File: src/rtl/ws_field_sequencer.sv
// Bit-serial word timer for the ARC datapath: counts bit times, captures the
// serial instruction during sync, tracks pointer P and gates the word-select line.
module ws_field_sequencer #(
   parameter int NBITS      = 56,
   parameter int SYNC_FIRST = 45,
   parameter int IBITS      = 10,
   parameter int NDIG       = 14
) (
   input  logic             clk,
   input  logic             rstb,
   input  logic             bit_en,
   input  logic             is,
   input  logic             run,
   output logic [5:0]       bit_cnt,
   output logic [3:0]       digit,
   output logic             sync,
   output logic             word_start,
   output logic             ws,
   output logic [3:0]       p_reg,
   output logic [IBITS-1:0] instr
);

   localparam logic [5:0] LAST_BIT   = 6'(NBITS - 1);
   localparam logic [5:0] SYNC_START = 6'(SYNC_FIRST);
   localparam logic [5:0] SYNC_END   = 6'(SYNC_FIRST + IBITS - 1);
   localparam logic [3:0] PMAX       = 4'(NDIG - 1);

   logic [IBITS-1:0] instr_sr;
   logic             field_valid;
   logic [2:0]       field;
   logic             word_end;
   logic [3:0]       p_next;
   logic             valid_next;
   logic [2:0]       field_next;
   logic             in_span;

   assign word_end = bit_en && (bit_cnt == LAST_BIT);

   always_ff @(posedge clk or negedge rstb) begin
      if (!rstb) begin
         bit_cnt <= '0;
      end else if (bit_en) begin
         bit_cnt <= (bit_cnt == LAST_BIT) ? 6'd0 : bit_cnt + 6'd1;
      end
   end

   // Slot k of the sync window lands in instr_sr[k], LSB first.
   always_ff @(posedge clk or negedge rstb) begin
      if (!rstb) begin
         instr_sr <= '0;
      end else if (bit_en) begin
         for (int k = 0; k < IBITS; k++) begin
            if (bit_cnt == 6'(SYNC_FIRST + k)) instr_sr[k] <= is;
         end
      end
   end

   always_comb begin
      p_next     = p_reg;
      valid_next = 1'b0;
      field_next = field;
      if (run) begin
         if (instr_sr[1:0] == 2'b10) begin
            valid_next = 1'b1;
            field_next = instr_sr[4:2];
         end else if (instr_sr[1:0] == 2'b00) begin
            case (instr_sr[5:2])
               4'b0011: p_next = (instr_sr[9:6] > PMAX) ? PMAX : instr_sr[9:6];
               4'b0111: p_next = (p_reg == 4'd0) ? PMAX : p_reg - 4'd1;
               4'b1111: p_next = (p_reg == PMAX) ? 4'd0 : p_reg + 4'd1;
               default: p_next = p_reg;
            endcase
         end
      end
   end

   // Decode edge: the captured word takes effect for the whole next word.
   always_ff @(posedge clk or negedge rstb) begin
      if (!rstb) begin
         instr       <= '0;
         p_reg       <= '0;
         field_valid <= 1'b0;
         field       <= '0;
      end else if (word_end) begin
         instr       <= instr_sr;
         p_reg       <= p_next;
         field_valid <= valid_next;
         field       <= field_next;
      end
   end

   assign digit      = bit_cnt[5:2];
   assign sync       = (bit_cnt >= SYNC_START) && (bit_cnt <= SYNC_END);
   assign word_start = (bit_cnt == 6'd0);

   always_comb begin
      in_span = 1'b0;
      case (field)
         3'd0: in_span = (digit == p_reg);
         3'd1: in_span = (digit <= p_reg);
         3'd2: in_span = (digit == 4'd2);
         3'd3: in_span = (digit <= 4'd2);
         3'd4: in_span = (digit == PMAX);
         3'd5: in_span = (digit >= 4'd3) && (digit <= 4'd12);
         3'd6: in_span = (digit <= PMAX);
         3'd7: in_span = (digit >= 4'd3) && (digit <= PMAX);
         default: in_span = 1'b0;
      endcase
   end

   assign ws = field_valid && in_span;

endmodule

File: config.mk
export PLATFORM = asap7
export DESIGN_NAME = ws_field_sequencer
export DESIGN_NICKNAME = d
export VERILOG_FILES = /design/src/rtl/ws_field_sequencer.sv
export SDC_FILE = /design/constraint.sdc
export NUM_CORES = 1
export LEC_CHECK = 0
export BUFFER_PORTS_ARGS = -buffer_cell BUFx2_ASAP7_75t_R
export CAP_MARGIN = 20
export CORE_ASPECT_RATIO = 0.5
export CORE_MARGIN = 2.5
export CORE_UTILIZATION = 35
export CORNER = TC
export CTS_CLUSTER_DIAMETER = 10
export DETAILED_ROUTE_END_ITERATION = 16
export PLACE_DENSITY = 0.58
export REMOVE_ABC_BUFFERS = 1
export SETUP_SLACK_MARGIN = 40.0
export SYNTH_ARGS = -nofsm -noshare
export SYNTH_HDL_FRONTEND = slang
export SYNTH_SLANG_ARGS = --single-unit
export TNS_END_PERCENT = 50
File: constraint.sdc
# times in ps, capacitances in fF
create_clock -name clk -period 360 [get_ports clk]
set_clock_uncertainty 20 [all_clocks]
set_input_delay 54 -clock clk [delete_from_list [all_inputs] [get_ports clk]]
set_output_delay 54 -clock clk [all_outputs]
set_load 5 [all_outputs]
# Word-level counts from Yosys, hierarchy flattened
# Cells that the tools add are included.
dict set report totals {
  output_inout_bits 27
  romBits 0
  ff_bits 34
  word_cells 83
  input_bits 5
  latchBits 0
  memories 0
  mem_bits_rw 0
}
dict set report op_classes {
  muxes 8
  bitwise 1
  n_eq_ne 26
  n_reduce_logical 22
  div 0
  shift 0
  order_cmp 8
  addsub 3
  n_mul 0
}
# operator n
set ops {}
lappend ops {{6-bit == test (second input constant)} 11}
lappend ops {{2-bit AND reduction} 10}
lappend ops {{3-bit == test (second input constant)} 4}
lappend ops {{4-bit == test (second input constant)} 3}
lappend ops {{4-bit 2-to-1 mux} 3}
lappend ops {{4-bit one-hot mux with 3 select lines} 1}
lappend ops {{4-bit by 2-bit == test with 1-bit output (second input constant)} 2}
lappend ops {{4-bit <= comparator (second input constant)} 2}
lappend ops {{1-bit one-hot mux with 8 select lines} 1}
lappend ops {{6-bit by 1-bit adder with 6-bit output (second input constant)} 1}
lappend ops {{3-bit by 2-bit == test with 1-bit output (second input constant)} 2}
lappend ops {{6-bit >= comparator (second input constant)} 1}
lappend ops {{6-bit <= comparator (second input constant)} 1}
lappend ops {{6-bit zero test} 1}
lappend ops {{6-bit 2-to-1 mux} 1}
lappend ops {{1-bit logical AND} 5}
lappend ops {{5-bit AND reduction} 1}
lappend ops {{4-bit by 1-bit adder with 4-bit output (second input constant)} 1}
lappend ops {{4-bit by 3-bit == test with 1-bit output (second input constant)} 1}
lappend ops {{4-bit == test} 1}
lappend ops {{4-bit by 2-bit >= comparator with 1-bit output (second input constant)} 1}
lappend ops {{4-bit > comparator (second input constant)} 1}
lappend ops {{4-bit by 2-bit <= comparator with 1-bit output (second input constant)} 1}
lappend ops {{4-bit <= comparator} 1}
lappend ops {{other kinds (10)} 11}

# Longest topological paths before layout
# Gate-level depths: netlist of run 1.
dict set report logic_depth {
  depth_word 4
  mapped_depth 7
  ltp_nobuf 5
}

# Least setup slack after synthesis of run 1
# Ideal clock, no wire load.
dict set report synth_timing {
  kind {register to output}
  startpoint {register bit_cnt[2]}
  endpoint {output ws}
  path_buffers 1
  stages_incl_launch_ff 7
  required_time_ps 286.0
  arrival_ps 234.6
  path_slack_ps 51.4
  path_cell_list {DFFASRHQNx1 -> BUFx3 -> NOR2x1 -> OR2x2 -> AO32x1 -> AO221x1 -> AOI21x1}
}
dict set report synth_via {
  elab_chain_len 4
  elab_cells_between_ends 12
  classes_between {order compare: 5; eq/ne: 3; mux: 1; reduce/logical: 3}
}
# element line_no
set synth_rtl {}
lappend synth_rtl {{start, declared} 14} ;# output logic [5:0] bit_cnt,
lappend synth_rtl {{start signal, assigned} 43} ;# bit_cnt <= (bit_cnt == LAST_BIT) ? 6'd0 : bit_cnt + 6'd1;
lappend synth_rtl {{4-bit by 2-bit >= comparator with 1-bit output, or another cell as far along} {104, 106}}
lappend synth_rtl {{1-bit logical AND, on equally long branches} {106, 104}}
lappend synth_rtl {{1-bit one-hot mux with 8 select lines *} 98} ;# case (field)
lappend synth_rtl {{1-bit logical AND *} 111} ;# assign ws = field_valid && in_span;
lappend synth_rtl {{end, declared} 18} ;# output logic ws,
# Every way passes the cells marked *; elsewhere a longest branch is shown, timed or not.

# Final worst setup path of run 1
dict set report layout_timing {
  startpoint {register bit_cnt[3]}
  endpoint {output ws}
}
# Same word-level chain as after synthesis.

==> flow_summary.ini, run 1 <==
[detailed_routing]
drt_iter0_drc = 64
route.m4.wl_um = 63
post_drt_wl_per_cell_um = 2.05
wl_m2_um = 304
vias = 2391
wl_m3_um = 346
drtPass1Iterations = 4
drc = 0
ant_nets = 0
viasPerCell = 6.57
wirelength_um = 745

[timing]
slew_viol_final = 0
relSlewSlack = 0.507
holdWs_ps = -0.540
rsz0062_at_grt = yes
period_share = 1.03
period_needed_ps = 370
hold_violations = 4
finalSetupViolations = 1
setup_slack_ps = -9.53
setup_tns_ps = -9.53
fmax_ghz = 2.71
worst_pin_slew_ps = 158

[floorplanning]
core.rowCount = 24
core_area_sq_um = 87.8
die-width_um = 18.6
ios = 32
initial_core_util = 0.368
die_y_um = 11.8
die_area_sq_um = 219

[synthesis]
synth_cells = 239
mappedNetlistArea_sq_um = 32.3
synth.distinct_cells = 34
yosys-top-cells-count = DFFASRHQNx1, INVx1, NAND2x1
ys_seq_area_frac = 0.399
synth_warnings = 1
synthTopCellsByArea = DFFASRHQNx1, OA21x2, NAND2x1
yosys.area.top_type = DFFASRHQNx1
ys_async_sr_fraction = 1.00
dominantRegCellSynth = DFFASRHQNx1
ys_ff_latch = 34
yosysTopAreaCellShare = 0.399
avgSynthCellArea_sq_um = 0.135
synthMostInstantiatedCell = DFFASRHQNx1

[setup_path]
max_stage_delay_ps = 81
critPathTopFamily = compound AO/OA/AOI/OAI gates
startpoint_type = register
arrival_ps = 296
crit_required_ps = 286
cp-end-kind = output pin
r2r_end = field[2]
reg2reg_from = bit_cnt[2]
crit_path_top_delay_cell = DFFASRHQNx1
cpMostUsedCell = AO221x1
critPathMaxFanout = 5
reg2regPathDepth = 5
rrSetupSlack_ps = 55
crit_buf_inv = 2
crit_type = reg2out
path_cells = INVx2 -> AO32x1 -> AO221x1 -> AO221x1 -> AOI21x1 -> BUFx3

[min_path]
hold_class = in2async

[power_and_ir_drop]
p_per_area_nw_per_um2 = 16300
cellLeakagePower_nw = 32.0
ir_drop_mv = 3.40

[clock_tree]
clk_latency_ps = 56
cts_tree = built
cts_buffers = 5
clockBufferDepth = 2
clock_sinks = 34
clk_pin_slew_ps = 24
cts-root-buf = BUFx4
h-tree-depth = 2

[global_route]
grt_pass1_wl_mm = 1.16
grt_usage = 0.0412
grt_max_degree = 35
grt_pass1_vias = 2216
overflow = 0

[cells_and_area]
final_cells = 364
fin_util = 0.443
reg_top3 = instr x10, instr_sr x10, bit_cnt x6
diodes = 0
nNetsFinal = 320
syn2layout_area_growth_pct = 20.4
design_area_sq_um = 38.9
layout-drive-gt1-share = 0.399

[placed_design]
io_buffer_count = 31
dp_cells = 340
place_hpwl_um = 561
place_area_sq_um = 36.5
gp_congestion = 0.568

[job]
drv_cap = 0

[outcome]
violations = hold timing, setup timing
status = finished with violations
cell usage in the layout (no fill, tap or decap), drive strengths merged:
cell	n
BUF	62
DFFASRHQN	34
TIEHI	34
INV	31
NAND2	23
OA21	21
AO21	19
NOR2	12
AND2	11
AND3	9
XNOR2	8
AND4	7
AOI21	6
OR4	6
OR3	6
OA211	5
OR2	4
AO32	3
OAI22	3
AND5	3
AO221	2
AOI211	2
OAI21	2
AO22	1
OR5	1
NOR3	1
layer usage:
| metal | share of wire | GRT usage |
|---|---|---|
| M7 | 0 | 0 |
| M2 | 0.41 | 0.0933 |
| M5 | 0.042 | 0.0134 |
| M4 | 0.085 | 0.0167 |
| M6 | 0 | 0 |
| M3 | 0.46 | 0.0770 |
worst max path at each step:
stage / startpoint / slack (ps) / depth (start not counted) / end
after global routing: bit_cnt[3] / -18 / 6 / ws
after global placement: bit_cnt[5] / 33 / 6 / ws
after CTS: bit_cnt[3] / -8 / 6 / ws
after floorplan: bit_cnt[2] / -0.8 / 5 / p_reg[2]
final: bit_cnt[3] / -10 / 6 / ws
after detailed placement: bit_cnt[5] / 31 / 6 / ws
kinds of logic after synthesis:
kind of cell | synth area share
simple gates | 0.249
compound gates | 0.213
buf+inv | 0.0987
flops | 0.399
xor+xnor | 0.0397
other cells | 0.00135
timing repair:
action                     4_1_cts  5_1_grt
gates resized for setup          6        4
pin swaps                        6        0
setup endpoints to repair        4       11
hold buffers                     0        0
setup buffers                   14        2
report_power, final:
group	total (mW)	leakage (nW)	switching (mW)	internal, mW
combinational	0.380	25.2	0.207	0.173
sequential	0.183	5.88	0.0326	0.150
clock	0.0733	0.878	0.0443	0.0290
per-stage QoR:
step           setup slack, ps  power (mW)
2_1_floorplan           -0.848       0.445
3_3_place_gp              33.2       0.532
3_5_place_dp              30.8       0.534
4_1_cts                  -7.61       0.631
5_1_grt                  -18.0       0.659
6_report                 -9.53       0.636
cell type report:
type | count | area, sq um
Fill cell | 464 | 48.9
Multi-Input combinational cell | 155 | 16.3
Sequential cell | 34 | 12.9
Timing Repair Buffer | 57 | 4.78
Tie cell | 34 | 1.49
Tap cell | 48 | 1.40
Inverter | 28 | 1.33
Clock buffer | 5 | 0.510
Clock inverter | 3 | 0.248
Note: power is estimated with default switching activity, not from simulation.
==> inputs of run 2 (changes only) <==
HOLD_SLACK_MARGIN = 2.0   (was not set)
==> run 2 against run 1 <==
Against the previous run: the flow finishes with violations (setup timing); register-to-register slack barely moved; core utilization increased by 0.083 points; clock power about the same; die area stayed put; fmax hardly changed; first-iteration DRC count fell by 23%; worst setup slack lost 0.12 ps; combinational power about the same; final cell count is 0.27% higher; critical path depth did not move; largest power group unchanged.
==> flow_summary.ini, run 2 (same netlist as run 1, synthesis figures left out) <==
[global_route]
use_m3 = 0.0770
grt_usage = 0.0412
grt_pass1_wl_mm = 1.16
overflow = 0
grt_pass1_vias = 2216
use_m2 = 0.0933
grt.busiest_layer = M2
grt_max_degree = 35
gr-usage-m4 = 0.0167

[power_and_ir_drop]
cellLeakagePower_nw = 32.0
p_per_area_nw_per_um2 = 16300
ir_drop_mv = 3.40

[cells_and_area]
diodes = 0
num-fill-cells = 464
nNetsFinal = 321
layout-drive-gt1-share = 0.401
syn2layout_area_growth_pct = 20.6
mostFrequentLayoutCells = DFFASRHQNx1, TIEHIx1, BUFx3
reg_top3 = instr x10, instr_sr x10, bit_cnt x6

[clock_tree]
clock_sinks = 34
clk_latency_ps = 56
clockBufferDepth = 2
clk_pin_slew_ps = 24
cts_buffers = 5
h-tree-depth = 2
cts-root-buf = BUFx4
cts_tree = built

[timing]
setup_slack_ps = -9.64
hold_violations = 0
slew_viol_final = 0
rsz0062_at_grt = yes
setup_tns_ps = -9.64
period_needed_ps = 370
holdWs_ps = 11.3
worst_pin_slew_ps = 158
fmax_ghz = 2.71
relSlewSlack = 0.505
finalSetupViolations = 1
period_share = 1.03

[floorplanning]
die-width_um = 18.6
ios = 32
core_area_sq_um = 87.8
die_y_um = 11.8
core.rowCount = 24
initial_core_util = 0.368
die_area_sq_um = 219

[placed_design]
gp_congestion = 0.568
place_hpwl_um = 561
io_buffer_count = 31

[setup_path]
startpoint_type = register
cp_num_cells = 6
crit_path_top_delay_cell = DFFASRHQNx1
crit_buf_inv = 2
critPathMaxFanout = 5
cpMostUsedCell = AO221x1
crit_required_ps = 286
path_cells = INVx2 -> AO32x1 -> AO221x1 -> AO221x1 -> AOI21x1 -> BUFx3
critPathTopFamily = compound AO/OA/AOI/OAI gates
reg2regPathDepth = 5
max_stage_delay_ps = 81
cp-end-kind = output pin
crit_type = reg2out
arrival_ps = 296

[detailed_routing]
viasPerCell = 6.54
drt_iter0_drc = 49
vias = 2387
wl_m3_um = 345
drtPass1Iterations = 4
drc = 0
route.m4.wl_um = 64
ant_nets = 0
wirelength_um = 744
wl_m2_um = 303
post_drt_wl_per_cell_um = 2.04

[outcome]
violations = setup timing
status = finished with violations

[min_path]
whs_path_depth = 2
hold_class = in2reg

[job]
drv_cap = 0
-- run 2: cell count changes in the layout (fill, tap and decap cells not counted), sizes merged --
cell	delta
BUF	+1
-- run 2: worst paths after layout --
kind / startpoint / to / slack, ps
max: bit_cnt[3] / ws / -10
min: is / instr_sr[7] / 11
max reg2reg: bit_cnt[2] / field[2] / 55
min reg2reg: instr[8] / instr[8] / 51
max in group asynchronous: rstb / bit_cnt[0] / 267
min in group asynchronous: rstb / p_reg[2] / 15
-- run 2: worst reg2reg max path, stage delays in order, from the launching register on --
cell,delay [ps]
DFFASRHQNx1,83
INVx2,30
AND3x2,46
BUFx6f,26
AND5x2,54
OA21x2,30
-- run 2: stage by stage --
step,total power [mW],cell area [sq um],instances,utilization,setup WS [ps]
5_1_grt,0.659,39.0,365,0.444,-18.0
6_report,0.636,39.0,365,0.444,-9.64
3_3_place_gp,0.532,36.5,340,0.416,33.2
2_1_floorplan,0.445,31.9,251,-,-0.848
4_1_cts,0.631,38.7,362,0.440,-7.61
3_5_place_dp,0.534,36.5,340,0.416,30.8
-- run 2: timing repair --
| action | 4_1_cts | 5_1_grt |
|---|---|---|
| pin swaps | 6 | 0 |
| hold buffers | 0 | 1 |
| setup buffers | 14 | 2 |
| hold endpoints to repair | 0 | 8 |
| gates resized for setup | 6 | 4 |
| endpoints found under the setup margin | 4 | 11 |
-- run 2: cell type report --
cell class	count	area, sq um	share of cell area
tie	34	1.49	0.0381
clock inverter	3	0.248	0.00636
inverter	28	1.33	0.0340
tap	48	1.40	0.0359
sequential	34	12.9	0.330
multi-input combinational	155	16.3	0.418
timing repair buffer	58	4.86	0.124
clock buffer	5	0.510	0.0131
-- run 2: layer usage --
layer,vias to the layer above,part of all wire
M1,925,-
M2,1321,0.41
M3,115,0.46
M4,26,0.086
M5,0,0.040
M6,0,0
M7,-,0
-- run 2: power by group --
part / internal [mW] / total (mW) / switching (mW)
clock network: 0.0290 / 0.0731 / 0.0442
logic: 0.173 / 0.380 / 0.207
registers: 0.150 / 0.183 / 0.0325
total: 0.352 / 0.636 / 0.284
==> inputs of run 3 (changes only) <==
PLACE_DENSITY = not set   (was 0.58)
PLACE_DENSITY_LB_ADDON = 0.08   (was not set)
==> run 3 against run 2 <==
Against the previous run: the run still ends with setup timing unresolved; critical path type unchanged; critical path depth unchanged; critical endpoint unchanged; via count increased by 3.0%; final area increased by 0.97%.
==> flow_summary.ini, run 3 (same netlist as run 1, synthesis figures left out) <==
[cells_and_area]
mostFrequentLayoutCells = DFFASRHQNx1, TIEHIx1, BUFx2
reg_top3 = instr x10, instr_sr x10, bit_cnt x6
syn2layout_area_growth_pct = 21.8
layout-drive-gt1-share = 0.400
num-fill-cells = 488
diodes = 0
nNetsFinal = 324

[detailed_routing]
viasPerCell = 6.68
route.m4.wl_um = 77
ant_nets = 0
post_drt_wl_per_cell_um = 2.10
vias = 2459
drc = 0
wl_m3_um = 324
wl_m2_um = 344
drt_iter0_drc = 75
wirelength_um = 773
drtPass1Iterations = 4

[power_and_ir_drop]
switchingPower_mw = 0.280
total_power_mw = 0.656
p_per_area_nw_per_um2 = 16700
ir_drop_mv = 3.58
cellLeakagePower_nw = 32.5
switching_share = 0.427
seqPwrFrac = 0.277
p_clk_frac = 0.135
power_frac_comb = 0.588
intPower_mw = 0.376

[timing]
finalSetupViolations = 1
slew_viol_final = 0
period_share = 1.01
relSlewSlack = 0.489
setup_slack_ps = -2.14
fmax_ghz = 2.76
period_needed_ps = 362
worst_pin_slew_ps = 164
rsz0062_at_grt = yes
hold_violations = 0

[outcome]
status = finished with violations
violations = setup timing

[clock_tree]
clk_latency_ps = 57
cts-root-buf = BUFx4
cts_buffers = 5
cts_tree = built
clk_pin_slew_ps = 23
clock_sinks = 34
clockBufferDepth = 2
h-tree-depth = 2

[job]
drv_cap = 0

[placed_design]
place_ws_ps = 31.4
gp_congestion = 0.549
place_hpwl_um = 574
io_buffer_count = 31

[floorplanning]
ios = 32
die_area_sq_um = 219
die-width_um = 18.6
core.rowCount = 24
core_area_sq_um = 87.8
initial_core_util = 0.368
die_y_um = 11.8

[global_route]
grt_max_degree = 35
grt_pass1_vias = 2218
grt_pass1_wl_mm = 1.19
grt_usage = 0.0439
overflow = 0

[setup_path]
crit_required_ps = 286
reg2regPathDepth = 7
crit_type = reg2out
critPathMaxFanout = 4
arrival_ps = 288
cp-end-kind = output pin
startpoint_type = register

[min_path]
hold_class = in2async
run 3: worst paths after layout:
kind	from	slack [ps]	end
worst max register to register	bit_cnt[3]	51	bit_cnt[5]
worst max-delay path	bit_cnt[2]	-2	ws
min in group clk	is	13	instr_sr[3]
max in group asynchronous	rstb	264	instr[9]
worst min-delay path	rstb	12	p_reg[0]
worst min register to register	instr[8]	51	instr[8]
run 3: through the flow:
| step | util | std cells | instance area [sq um] | hold WS (ps) | setup TNS (ps) |
|---|---|---|---|---|---|
| floorplan | - | 251 | 31.9 | 12.8 | -1.66 |
| CTS | 0.445 | 365 | 39.1 | 3.79 | -3.14 |
| global route | 0.448 | 368 | 39.4 | 10.9 | -12.0 |
| detailed placement | 0.417 | 342 | 36.6 | 52.5 | 0 |
| finish | 0.448 | 368 | 39.4 | 11.8 | -2.14 |
| global placement | 0.417 | 342 | 36.6 | 52.3 | 0 |
run 3: final cells by class:
class                   count  area (sq um)  share of cell area
flip-flops and latches     34          12.9               0.327
repair buffers             61          5.12               0.130
clock buffers               8         0.962              0.0244
inverters                  28          1.31              0.0333
tie cells                  34          1.49              0.0378
multi-input cells         155          16.2               0.412
well taps                  48          1.40              0.0355
run 3: timing repair:
action / 4_1_cts / 5_1_grt
pin swaps: 6 / 4
hold endpoints to repair: 0 / 6
setup buffers: 15 / 2
gates cloned: 0 / 0
setup endpoints to repair: 3 / 3
hold buffers: 0 / 1
gates resized for setup: 5 / 1
run 3: routing by layer:
metal / share of wire / vias up / GRT usage
M6: 0 / 0 / 0
M7: 0 / - / 0
M1: - / 931 / -
M2: 0.45 / 1369 / 0.106
M3: 0.42 / 135 / 0.0731
M5: 0.035 / 0 / 0.0121
M4: 0.10 / 24 / 0.0239
run 3: worst max-delay path, cell delays in order, from the launching register on:
cell and delay, ps:
DFFASRHQNx1 77, BUFx3 32, XNOR2x2 29, AND5x1 42, OAI21x1 13, AOI21x1 14
BUFx3 24
run 3: power by group through the flow:
stage,logic [mW],registers (mW),clock network (mW)
floorplan,0.240,0.205,0
global placement,0.340,0.195,0
detailed placement,0.340,0.195,0
CTS,0.383,0.182,0.0901
global route,0.405,0.185,0.0940
finish,0.386,0.182,0.0885
